$ cat config.mk
export PLATFORM = ihp-sg13g2
export DESIGN_NAME = round_sequencer
export DESIGN_NICKNAME = d
export VERILOG_FILES = /design/src/rtl/round_sequencer.sv
export SDC_FILE = /design/constraint.sdc
export NUM_CORES = 1
export LEC_CHECK = 0
export BUFFER_PORTS_ARGS = -buffer_cell sg13g2_buf_2
export CAP_MARGIN = 20
export CORE_MARGIN = 22
export CORE_UTILIZATION = 40
export DETAILED_ROUTE_END_ITERATION = 10
export GPL_ROUTABILITY_DRIVEN = 0
export HOLD_SLACK_MARGIN = 0.12
export PLACE_DENSITY = 0.62
export SYNTH_ARGS = -nofsm -noshare
export SYNTH_HDL_FRONTEND = slang
export SYNTH_SLANG_ARGS = --single-unit
$ cat constraint.sdc
create_clock -name clk -period 6.3 [get_ports clk]
set_input_delay 0.945 -clock clk [delete_from_list [all_inputs] [get_ports clk]]
set_output_delay 0.945 -clock clk [all_outputs]
set_load 0.005 [all_outputs]
$ cat src/rtl/round_sequencer.sv
// Round controller for the door-guessing game: countdown, position lock,
// firmware scoring handshake, result pause and game-over handling.
module round_sequencer #(
   parameter int CLK_HZ       = 25_000_000,
   parameter int ROUND_SECS   = 5,
   parameter int PAUSE_CYCLES = 25_000_000,
   parameter int ACK_TIMEOUT  = 1_000_000
) (
   input  logic       clk,
   input  logic       reset,
   input  logic       start,
   input  logic [1:0] p1_lives,
   input  logic [1:0] p2_lives,
   input  logic       eval_ack,
   output logic [3:0] seconds_left,
   output logic       time_up,
   output logic       resume,
   output logic       pos_latch,
   output logic       eval_req,
   output logic       game_over,
   output logic       ack_timeout,
   output logic [7:0] round_count,
   output logic [2:0] state
);

   localparam int PW = (CLK_HZ > 1) ? $clog2(CLK_HZ) : 1;
   localparam int CW = (PAUSE_CYCLES > 1) ? $clog2(PAUSE_CYCLES) : 1;
   localparam int TW = (ACK_TIMEOUT > 1) ? $clog2(ACK_TIMEOUT) : 1;

   localparam logic [PW-1:0] PRE_LAST   = PW'(CLK_HZ - 1);
   localparam logic [PW-1:0] PRE_ONE    = PW'(1);
   localparam logic [CW-1:0] PAUSE_LAST = CW'(PAUSE_CYCLES - 1);
   localparam logic [CW-1:0] PAUSE_ONE  = CW'(1);
   localparam logic [TW-1:0] TO_LAST    = TW'(ACK_TIMEOUT - 1);
   localparam logic [TW-1:0] TO_ONE     = TW'(1);
   localparam logic [3:0]    SECS_INIT  = 4'(ROUND_SECS);

   typedef enum logic [2:0] {
      S_IDLE  = 3'd0,
      S_RUN   = 3'd1,
      S_LOCK  = 3'd2,
      S_EVAL  = 3'd3,
      S_PAUSE = 3'd4,
      S_OVER  = 3'd5
   } state_t;

   state_t        state_q, state_d;
   logic [PW-1:0] pre_q, pre_d;
   logic [CW-1:0] pcnt_q, pcnt_d;
   logic [TW-1:0] tcnt_q, tcnt_d;
   logic [3:0]    secs_q, secs_d;
   logic [7:0]    rnd_q, rnd_d;
   logic          ato_q, ato_d;
   logic          resume_q, resume_d;
   logic          time_up_q, time_up_d;
   logic          latch_q, latch_d;
   logic          req_q, req_d;
   logic          over_q, over_d;

   always_comb begin
      state_d  = state_q;
      pre_d    = pre_q;
      pcnt_d   = pcnt_q;
      tcnt_d   = tcnt_q;
      secs_d   = secs_q;
      rnd_d    = rnd_q;
      ato_d    = ato_q;
      resume_d = 1'b0;

      unique case (state_q)
         S_IDLE: begin
            if (start) begin
               state_d = S_RUN;
               secs_d  = SECS_INIT;
               pre_d   = '0;
            end
         end
         S_RUN: begin
            if (pre_q == PRE_LAST) begin
               pre_d  = '0;
               secs_d = secs_q - 4'd1;
               if (secs_q == 4'd1) state_d = S_LOCK;
            end else begin
               pre_d = pre_q + PRE_ONE;
            end
         end
         S_LOCK: begin
            state_d = S_EVAL;
            tcnt_d  = '0;
         end
         S_EVAL: begin
            // A late ack still counts as a clean handshake.
            if (eval_ack) begin
               state_d = S_PAUSE;
               pcnt_d  = '0;
            end else if (tcnt_q == TO_LAST) begin
               state_d = S_PAUSE;
               pcnt_d  = '0;
               ato_d   = 1'b1;
            end else begin
               tcnt_d = tcnt_q + TO_ONE;
            end
         end
         S_PAUSE: begin
            if (pcnt_q == PAUSE_LAST) begin
               pcnt_d = '0;
               if (rnd_q != 8'hFF) rnd_d = rnd_q + 8'd1;
               if (p1_lives == 2'd0 || p2_lives == 2'd0) begin
                  state_d = S_OVER;
               end else begin
                  state_d  = S_RUN;
                  resume_d = 1'b1;
                  secs_d   = SECS_INIT;
                  pre_d    = '0;
               end
            end else begin
               pcnt_d = pcnt_q + PAUSE_ONE;
            end
         end
         S_OVER: begin
            if (start) begin
               state_d = S_RUN;
               rnd_d   = 8'd0;
               ato_d   = 1'b0;
               secs_d  = SECS_INIT;
               pre_d   = '0;
            end
         end
         default: state_d = S_IDLE;
      endcase

      time_up_d = (state_d == S_LOCK) || (state_d == S_EVAL) ||
                  (state_d == S_PAUSE);
      latch_d   = (state_d == S_LOCK);
      req_d     = (state_d == S_EVAL);
      over_d    = (state_d == S_OVER);
   end

   always_ff @(posedge clk or posedge reset) begin
      if (reset) begin
         state_q   <= S_IDLE;
         pre_q     <= '0;
         pcnt_q    <= '0;
         tcnt_q    <= '0;
         secs_q    <= SECS_INIT;
         rnd_q     <= 8'd0;
         ato_q     <= 1'b0;
         resume_q  <= 1'b0;
         time_up_q <= 1'b0;
         latch_q   <= 1'b0;
         req_q     <= 1'b0;
         over_q    <= 1'b0;
      end else begin
         state_q   <= state_d;
         pre_q     <= pre_d;
         pcnt_q    <= pcnt_d;
         tcnt_q    <= tcnt_d;
         secs_q    <= secs_d;
         rnd_q     <= rnd_d;
         ato_q     <= ato_d;
         resume_q  <= resume_d;
         time_up_q <= time_up_d;
         latch_q   <= latch_d;
         req_q     <= req_d;
         over_q    <= over_d;
      end
   end

   assign state        = state_q;
   assign seconds_left = secs_q;
   assign round_count  = rnd_q;
   assign ack_timeout  = ato_q;
   assign resume       = resume_q;
   assign time_up      = time_up_q;
   assign pos_latch    = latch_q;
   assign eval_req     = req_q;
   assign game_over    = over_q;

endmodule

# Word-level counts from Yosys, hierarchy flattened

Index checks and enable logic that the tools add are counted.
W data, S select, Z words.

Flip-flop bits (word level): 91
Input bits: 8
Output and inout port bits: 21
Logic and storage cells: 95

Add/sub/neg operators: 5
Equality and inequality tests: 24
Mux-type cells: 36
Reductions and logical operators: 18

Operators by type and width:

| kind                    | count |
|---|---|
| $mux W25                | 7 |
| $pmux W25 S3            | 1 |
| $add A25 B1 Y25 const B | 2 |
| $eq A25 B25 Y1 const B  | 2 |
| $pmux W25 S2            | 1 |
| $mux W20                | 2 |
| $pmux W20 S2            | 1 |
| $mux W8                 | 3 |
| $mux W3                 | 7 |
| $add A20 B1 Y20 const B | 1 |
| $eq A20 B20 Y1 const B  | 1 |
| $mux W4                 | 4 |
| $ne A2 B2 Y1 const B    | 8 |
| $pmux W8 S2             | 1 |
| $pmux W3 S5             | 1 |
| $eq A3 B2 Y1 const B    | 4 |
| $eq A3 B3 Y1 const B    | 4 |
| $pmux W4 S3             | 1 |
| $reduce_and A4 Y1       | 3 |
| $add A8 B1 Y8 const B   | 1 |
| $ne A8 B8 Y1 const B    | 1 |
| $reduce_bool A2 Y1      | 4 |
| $mux W1                 | 6 |
| $reduce_and A5 Y1       | 1 |
| other kinds (13)        | 16 |

# Depth between registers and ports, before layout

Gate-level depths: netlist of run 1.

Depth after elaboration: 8
Mapped depth: 10
Depth with buffers taken out: 6

# Worst setup path after synthesis of run 1

OpenSTA, ideal clock, no wires.

Kind: input port to flip-flop
Start point: input eval_ack
End point: register tcnt_q[18]
Library setup time: 0.126 ns
Data arrival time: 1.624 ns
Slack: 4.550 ns
Stages on the path: 6
Cells stage by stage: a21oi_2 > and2_1 > buf_2 > nand3_1 > or3_1 > a21oi_1

Cells in the longest elaborated chain, start to end: 2

Ends and longest elaborated chain:

| what                        | RTL line | source |
|---|---|---|
| from (decl)                 | 14       | `input logic eval_ack,` |
| $ne A2 B2 Y1 (no line)      | n/a      |  |
| $reduce_and A3 Y1 (no line) | n/a      |  |
| to (signal assigned)        | 157      | `tcnt_q <= tcnt_d;` |
| to (decl)                   | 50       | `logic [TW-1:0] tcnt_q, tcnt_d;` |

No other way between the ends.
A chain may end at the register's enable or synchronous reset.

# Final worst setup path of run 1

Start point: register state_q[2], in the netlist state[2]
End point: register pcnt_q[20]

Cells in the longest elaborated chain, start to end: 3
Elaborated cells on any way between the ends: 6
Those cells by class: eq/ne: 3; mux: 1; reduce/logical: 2

Ends and longest elaborated chain:

| what                                                         | RTL line | source |
|---|---|---|
| from (decl)                                                  | 47       | `state_t state_q, state_d;` |
| from (signal assigned)                                       | 154      | `state_q <= state_d;` |
| $eq A3 B2 Y1 or $eq A3 B3 Y1 (tied branches)                 | 70       | `unique case (state_q)` |
| $ne A3 B3 Y1 (no line) or $reduce_bool A2 Y1 (tied branches) | n/a      |  |
| $reduce_and A2 Y1 (no line)                                  | n/a      |  |
| to (signal assigned)                                         | 156      | `pcnt_q <= pcnt_d;` |
| to (decl)                                                    | 49       | `logic [CW-1:0] pcnt_q, pcnt_d;` |

Parallel ways exist; a longest one is shown, timed or not.

==> results of run 1 <==
-- critical path, cell delays in order (launching register included) --
cell	delay, ps
dfrbpq_1	210
buf_1	170
nor2b_1	240
nand2_1	260
nor2_1	360
buf_1	240
a21o_1	140
a21o_1	100
-- registers in the layout, summed over array words and instances, names as in the netlist, 3 cells and up --
| name | flops |
|---|---|
| pcnt_q | 25 |
| pre_q | 25 |
| tcnt_q | 20 |
| round_count | 8 |
| seconds_left | 4 |
| state | 3 |
-- metrics by stage --
step           power (mW)  hold slack, ps  instances  area (µm²)  setup slack, ps
3_5_place_dp        0.991             293        634        9550             4180
4_1_cts              1.56             301        656       10300             4470
2_1_floorplan       0.976             269        610        9520             3580
5_1_grt              1.60             326        656       10300             4250
3_3_place_gp        0.987             277        634        9550             4180
6_report             1.55             299        656       10300             4460
-- per-layer routing --
layer   global-route usage, %  vias up
Metal1                      -     2321
Metal5                      0        -
Metal2                   14.5     2091
Metal4                 0.0227        0
Metal3                   10.0      114
-- worst max-delay path by stage --
stage                        from                      end  slack (ps)  depth (start not counted)
2_1_floorplan               reset  ack_timeout$_DFFE_PP0P_        3580                          1
4_1_cts        state[2]$_DFF_PP0_   pcnt_q[22]$_DFFE_PP0P_        4470                          7
3_5_place_dp          p1_lives[0]     pre_q[8]$_DFFE_PP0P_        4180                          7
5_1_grt        state[2]$_DFF_PP0_   pcnt_q[22]$_DFFE_PP0P_        4250                          7
3_3_place_gp          p1_lives[0]     pre_q[8]$_DFFE_PP0P_        4180                          7
6_report       state[2]$_DFF_PP0_   pcnt_q[20]$_DFFE_PP0P_        4460                          7
-- cells by family after synthesis --
group	Yosys count	share of synthesized area, %
AO/OA/AOI/OAI	139	14.4
XOR/XNOR	17	2.59
buffers and inverters	67	6.65
flip-flops	91	46.8
AND/OR/NAND/NOR	296	29.5
-- layout by cell type (no fill, tap or decap), types with 5 or more instances in the layout --
master and n:
xor2_1 16, and2_1 18, nand3_1 50, nor2b_1 6, and4_1 10, buf_16 16
and3_1 12, nand4_1 27, nor2_1 44, or3_1 5, buf_2 28, o21ai_1 78
nor3_1 22, or4_1 6, nand2_1 47, dfrbpq_1 91, inv_1 29, or2_1 8
a21oi_1 31, nor4_1 13, a21o_1 25, nand2b_1 17, buf_1 39
-- where the power goes --
part | total [mW] | internal, mW | switching, mW
Sequential | 0.903 | 0.857 | 0.0457
Clock | 0.563 | 0.382 | 0.180
Combinational | 0.0829 | 0.0360 | 0.0469
Total | 1.55 | 1.28 | 0.272
-- cell type report --
| type | count | area [µm²] | share of cell area (%) |
|---|---|---|---|
| Timing Repair Buffer | 67 | 537 | 5.20 |
| Sequential cell | 91 | 4460 | 43.2 |
| Clock buffer | 17 | 749 | 7.25 |
| Clock inverter | 5 | 27.2 | 0.263 |
| Inverter | 24 | 131 | 1.26 |
| Multi-Input combinational cell | 452 | 4430 | 42.9 |
==> results.toml, run 1 <==
[finish]
area_growth_pct = 8.52
num_antenna_cells = 0
nFillCells = 1408
drive_gt1_share_pct = 8.54
postLayoutCoreUtil_pct = 44.3
final_nets = 661

[placement]
portBuffers = 28
hpwl_um = 13000

[clock_network]
cts_tree = "built"
clkTransAtPathRegs_ps = 30
clock_latency_ps = 310
clockBufferDepth = 2
cts_buffers = 17
postCtsSetupBuffers = 0
cts.sinks = 91
post_cts_resized = 0
clock_tree.root_cell = "buf_8"
holdBufCountCts = 0
cts-htree-levels = 4

[critical_path]
reg2regPathDepth = 7
critPathCaptureType = "flip-flop"
worstSetupStartpointType = "flip-flop"
rr_endpoint = "pcnt_q[20]$_DFFE_PP0P_"
cp.arrival_ps = 2020
cp.required_ps = 6480
rrSetupSlack_ps = 4460
crit_path_max_fanout = 8
r2r-start = "state[2]$_DFF_PP0_"
crit_type = "flip-flop to flip-flop"

[logic_synthesis]
synth_cell_types = 36
synth_fp_nets = 618
synth_top_area_share_pct = 46.8
synthTopCellsByArea = "dfrbpq_1 (47%), o21ai_1 (7.4%), nand3_1 (4.8%)"
synth_common_cells = "dfrbpq_1 (91), o21ai_1 (78), nand3_1 (50), nand2_1 (47), nor2_1 (44)"
ys_seq_area_share_pct = 46.8
netlist_area_um2 = 9520
ys_ff_latch = 91
avgSynthCellArea_um2 = 15.6
synth_ff_type = "dfrbpq_1"
yosysTopAreaCell = "dfrbpq_1"
synth_warnings = 1
synth_most_common_cell = "dfrbpq_1"
syn_inst = 610

[floorplan]
row_count = 40
ios = 29
taps = 0
die_area_um2 = 39300
coreArea_um2 = 23300
die_h_um = 198
fp.dieW_um = 198
start_util_pct = 40.9

[detailed_routing]
num_vias = 4526
first_pass_iters = 4
wl_per_cell_um = 26.2
route.metal4.wl_um = 587
ant_nets = 0
drcViolationCount = 0
topRoutingLayerUsed = "Metal4"
wl_um = 17200
avgViaCountPerCell = 6.90
wl_metal3_um = 7990
dr.first_iter.drc_count = 273
metal2Wirelength_um = 8590

[sta]
worst_pin_slew_ps = 460
finalSetupViolCount = 0
rsz0062_at_grt = "false"
final_max_slew_viol_count = 0
post-route-period-util_pct = 29.3
maxClockFrequency_mhz = 542
slew-limit-headroom_pct = 81.6
period_minus_slack_ps = 1840
final_hold_viol_count = 0
drv_fanout = 1
tns_ps = 0
skew_ps = 14.6

[hold_path]
holdPathStages = 2
min_path_type = "flip-flop to flip-flop"
hold_start = "ack_timeout$_DFFE_PP0P_"
hold_end = "ack_timeout$_DFFE_PP0P_"

[run_status]
status = "finished, violations left"
violations = "max-fanout violations"

[global_routing]
grt_antenna_before_repair = 0
grt_max_degree = 17
grt_pass1_vias = 4504
grt_pass1_wl_um = 27700
grt_usage_pct = 6.00
grt-ovfl-total = 0

[power]
vdd_ir_drop_max_v = 0.00148
p_per_area_nw_per_um2 = 150
p_leak_nw = 862

[flow_run]
drv_cap = 0
Power figures use the tool's default switching activity.
==> run 2: changes to the inputs <==
==> constraint.sdc (replaced) <==
create_clock -name clk -period 1.8 [get_ports clk]
set_input_delay 0.27 -clock clk [delete_from_list [all_inputs] [get_ports clk]]
set_output_delay 0.27 -clock clk [all_outputs]
set_load 0.005 [all_outputs]
==> run 2 against run 1 <==
  * The flow still finishes with violations (max-fanout violations)
  * Critical endpoint is now round_count[0]$_DFFE_PP0P_
  * Cell area up 1.7%
  * Global-route usage grew 0.28 points
  * Worst setup slack worse by 4300 ps
  * Hold slack got worse by 63 ps
  * Utilization increased by 0.76 points
  * Critical path depth increased by 1
  * First-iteration DRC count decreased by 28%
  * Clock-buffer cell count did not move
  * Clock skew down 6.9 ps
  * Power grew to 3.5 times the previous value
==> results.toml, run 2 (synthesis results as in run 1) <==
[sta]
drv_fanout = 1
post-route-period-util_pct = 90.6
period_minus_slack_ps = 1630
final_hold_viol_count = 0
final_max_slew_viol_count = 0
finalSetupViolCount = 0
worst_pin_slew_ps = 505
maxClockFrequency_mhz = 613
rsz0062_at_grt = "false"
skew_ps = 7.73
tns_ps = 0
slew-limit-headroom_pct = 79.8

[global_routing]
grt_usage_pct = 6.29
grt_max_degree = 17
grt-ovfl-total = 0
grt_pass1_wl_um = 29100
grt_antenna_before_repair = 0
grt_pass1_vias = 4671

[finish]
area_growth_pct = 10.4
final_cell_mix = "dfrbpq_1 (91), o21ai_1 (78), buf_1 (55), nand3_1 (50), nand2_1 (47)"
nFillCells = 1393
drive_gt1_share_pct = 9.16
mostFrequentLayoutCell = "dfrbpq_1"
reg.largest.list = "pcnt_q x25, pre_q x25, tcnt_q x20"
num_antenna_cells = 0
final_nets = 682
postLayoutCoreUtil_pct = 45.1

[clock_network]
clkTransAtPathRegs_ps = 30
post_cts_resized = 0
clock_tree.root_cell = "buf_8"
cts-htree-levels = 4
cts.sinks = 91
cts_buffers = 17
clock_latency_ps = 300
cts_tree = "built"
clockBufferDepth = 2
postCtsSetupBuffers = 0
holdBufCountCts = 0

[detailed_routing]
first_pass_iters = 4
num_vias = 4606
avgViaCountPerCell = 6.80
wl_per_cell_um = 25.8
ant_nets = 0
wl_um = 17500
drcViolationCount = 0
dr.first_iter.drc_count = 196

[critical_path]
critPathCaptureType = "flip-flop"
reg2regPathDepth = 8
crit_type = "flip-flop to flip-flop"
worstSetupStartpointType = "flip-flop"
crit_path_max_fanout = 8
cp.arrival_ps = 1810
cp.required_ps = 1980

[power]
p_leak_nw = 855
vdd_ir_drop_max_v = 0.00867
p_per_area_nw_per_um2 = 515

[floorplan]
taps = 0
ios = 29
die_area_um2 = 39300
die_h_um = 198
fp.dieW_um = 198
start_util_pct = 40.9
coreArea_um2 = 23300
row_count = 40

[run_status]
status = "finished, violations left"
violations = "max-fanout violations"

[flow_run]
drv_cap = 0

[placement]
portBuffers = 28
hpwl_um = 13500

[hold_path]
min_path_type = "primary input to flip-flop"
holdPathStages = 3
run 2: power by group:
part	internal [mW]	switching (mW)	total [mW]
sequential	3.00	0.163	3.16
combinational	0.128	0.161	0.289
clock	1.34	0.620	1.96
run 2: through the flow:
stage                     total power, mW  setup WS (ps)  instances  hold WS (ps)  instance area (µm²)
after global placement               3.45            212        655           299                 9730
after floorplan                      3.41            400        610           269                 9520
after detailed placement             3.47            207        655           306                 9730
after global routing                 5.59           73.0        677           246                10500
final                                5.41            169        677           236                10500
after CTS                            5.45            189        677           229                10500
run 2: worst max-delay path, stage by stage, from the launching register on:
cell and delay [ps]:
dfrbpq_1 230, and4_1 270, and3_2 200, and4_1 250, a22oi_1 110, buf_1 160, buf_1 110, or2_1 110
a21oi_1 70
run 2: worst paths after layout:
kind	slack, ps	from	endpoint
setup reg to reg	170	pcnt_q[1]$_DFFE_PP0P_	round_count[0]$_DFFE_PP0P_
hold reg to reg	310	pcnt_q[3]$_DFFE_PP0P_	pcnt_q[3]$_DFFE_PP0P_
max in group asynchronous	1000	reset	pre_q[21]$_DFFE_PP0P_
hold / removal	240	eval_ack	tcnt_q[0]$_DFFE_PP0P_
min in group asynchronous	260	reset	pcnt_q[18]$_DFFE_PP0P_
setup / recovery	170	pcnt_q[1]$_DFFE_PP0P_	round_count[0]$_DFFE_PP0P_
run 2: layer usage:
metal | GRT usage (%) | vias to the layer above | wire length, µm
Metal2 | 15.2 | 2135 | 8830
Metal5 | 0 | - | 0
Metal4 | 0.0455 | 0 | 476
Metal3 | 10.4 | 111 | 8180
Metal1 | - | 2360 | -
run 2: area by class of cell:
cell class | instances | area, µm² | area share [%]
clock buffers | 17 | 749 | 7.13
clock inverters | 5 | 27.2 | 0.259
inverters | 24 | 132 | 1.26
multi-input cells | 452 | 4430 | 42.1
flip-flops and latches | 91 | 4460 | 42.4
repair buffers | 88 | 713 | 6.79
==> run 3: changes to the inputs <==
--- a/config.mk
+++ b/config.mk
@@ -5,13 +5,14 @@
 export SDC_FILE = /design/constraint.sdc
 export NUM_CORES = 1
 export LEC_CHECK = 0
-export BUFFER_PORTS_ARGS = -buffer_cell sg13g2_buf_2
+export BUFFER_PORTS_ARGS = -buffer_cell sg13g2_buf_1
 export CAP_MARGIN = 20
 export CORE_MARGIN = 22
 export CORE_UTILIZATION = 40
 export DETAILED_ROUTE_END_ITERATION = 10
 export GPL_ROUTABILITY_DRIVEN = 0
 export HOLD_SLACK_MARGIN = 0.12
+export MAX_ROUTING_LAYER = Metal4
 export PLACE_DENSITY = 0.62
 export SYNTH_ARGS = -nofsm -noshare
 export SYNTH_HDL_FRONTEND = slang
==> run 3 against run 2 <==
  * The flow still finishes with violations (max-fanout violations)
  * Worst setup slack gained 5.2 ps
  * Die area is the same
  * Global-route usage grew 2.4 points
  * Flip-flop and latch count is the same
  * Critical path type unchanged
  * Largest cell class unchanged
  * Largest power group unchanged
  * Highest routed layer unchanged
==> results.toml, run 3 (synthesis results as in run 1) <==
[run_status]
status = "finished, violations left"
violations = "max-fanout violations"

[floorplan]
fp.dieW_um = 198
row_count = 40
taps = 0
die_area_um2 = 39300
coreArea_um2 = 23300
ios = 29
start_util_pct = 40.9
die_h_um = 198

[sta]
finalSetupViolCount = 0
skew_ps = 21.5
drv_fanout = 1
tns_ps = 0
final_hold_viol_count = 0
final_max_slew_viol_count = 0
period_minus_slack_ps = 1630
rsz0062_at_grt = "false"
worst_pin_slew_ps = 377
slew-limit-headroom_pct = 85.0
maxClockFrequency_mhz = 615
post-route-period-util_pct = 90.3

[clock_network]
clkTransAtPathRegs_ps = 30
clockBufferDepth = 2
holdBufCountCts = 0
post_cts_resized = 0
cts_tree = "built"
cts-htree-levels = 4
clock_latency_ps = 310
clock_tree.root_cell = "buf_8"
postCtsSetupBuffers = 0
cts.sinks = 91
cts_buffers = 17

[critical_path]
path_cells = "and4_1 -> and3_2 -> and4_1 -> a22oi_1 -> buf_1 -> nor4_1 -> a21o_1"
worstSetupStartpointType = "flip-flop"
reg2regPathDepth = 7
startpoint = "pcnt_q[1]$_DFFE_PP0P_"
crit_slowest_cell = "and4_1"
r2r-start = "pcnt_q[1]$_DFFE_PP0P_"
rrSetupSlack_ps = 170
cp.required_ps = 1980
rr_endpoint = "round_count[5]$_DFFE_PP0P_"
cp.arrival_ps = 1800
critPathBufInv = 1
slowest_delay_ps = 250
critPathMostFrequentCell = "and4_1"
critPathCaptureType = "flip-flop"
cp.depth = 7
crit_type = "flip-flop to flip-flop"
crit_path_max_fanout = 8
cp_top_family = "simple AND/OR/NAND/NOR gates"
worstSetupEndpoint = "round_count[5]$_DFFE_PP0P_"

[detailed_routing]
wl_um = 17600
dr.first_iter.drc_count = 252
wl_per_cell_um = 25.9
avgViaCountPerCell = 6.84
ant_nets = 0
num_vias = 4660
drcViolationCount = 0
first_pass_iters = 4

[flow_run]
drv_cap = 0

[power]
p_leak_nw = 857
p_switching_mw = 0.953
p_per_area_nw_per_um2 = 517
swShare_pct = 17.6
seqPwrFrac_pct = 58.4
vdd_ir_drop_max_v = 0.00693
internal_power_mw = 4.46
pwr-share-clk_pct = 36.2
p_comb_share_pct = 5.4

[global_routing]
metal4_usage_pct = 0.0227
grtUsagemetal2_pct = 15.4
grt_usage_pct = 8.65
grt_pass1_wl_um = 28600
grt_antenna_before_repair = 0
grt-ovfl-total = 0
grt_pass1_vias = 4585
grt-busiest-layer = "Metal2"
grt_max_degree = 17
grt_util_metal3_pct = 10.1

[placement]
hpwl_um = 13300
portBuffers = 28

[finish]
area_growth_pct = 9.97
num_antenna_cells = 0
drive_gt1_share_pct = 4.70
reg.largest.list = "pcnt_q x25, pre_q x25, tcnt_q x20"
final_cell_mix = "dfrbpq_1 (91), buf_1 (89), o21ai_1 (78), nand3_1 (50), nand2_1 (47)"
postLayoutCoreUtil_pct = 44.9
final_nets = 686
mostFrequentLayoutCell = "dfrbpq_1"

[hold_path]
min_path_type = "primary input to asynchronous set/reset pin"
## run 3: changes by cell type in the layout (fill, tap and decap cells not counted), sizes merged
cell | before | now
buf | 105 | 109
## run 3: cell type report
cell class	count	area, µm²
Clock buffer	17	749
Clock inverter	5	27.2
Fill cell	1390	12800
Inverter	24	132
Multi-Input combinational cell	452	4430
Sequential cell	91	4460
Timing Repair Buffer	92	673
## run 3: per-stage QoR
stage	hold WS, ps	setup slack [ps]	power, mW	instances	instance area [µm²]
after global routing	271	45.2	5.61	681	10500
after CTS	252	190	5.45	681	10500
final	249	174	5.42	681	10500
after detailed placement	303	212	3.47	659	9690
after floorplan	269	400	3.41	610	9520
after global placement	300	260	3.44	659	9690
## run 3: power groups by stage
stage          logic, mW  registers [mW]  clock network [mW]
6_report           0.292            3.16                1.96
3_3_place_gp       0.277            3.17                   0
2_1_floorplan      0.285            3.12                   0
3_5_place_dp       0.286            3.18                   0
4_1_cts            0.292            3.16                2.00
5_1_grt            0.337            3.18                2.09
## run 3: layer usage
layer   routed length [µm]  share of wire [%]  up-vias
Metal1                   -                  -     2376
Metal2                8990                 51     2164
Metal3                8110                 46      120
Metal4                 538                3.0        0
Metal5                   0                  0        -
## run 3: worst reg2reg max path: cells and delay by family, from the launching register on
kind            cells  stage delay [ps]
flops               1              230
simple gates        4              860
compound gates      2              240
buf+inv             1              170
## run 3: worst min path at each step
stage                             from                       to  slack (ps)  depth (start not counted)
2_1_floorplan  ack_timeout$_DFFE_PP0P_  ack_timeout$_DFFE_PP0P_         270                          2
3_3_place_gp     pre_q[17]$_DFFE_PP0P_    pre_q[17]$_DFFE_PP0P_         300                          2
3_5_place_dp     pre_q[17]$_DFFE_PP0P_    pre_q[17]$_DFFE_PP0P_         300                          2
4_1_cts                          reset   pcnt_q[21]$_DFFE_PP0P_         250                          2
5_1_grt                          reset   pcnt_q[22]$_DFFE_PP0P_         270                          2
6_report                         reset   pcnt_q[21]$_DFFE_PP0P_         250                          2
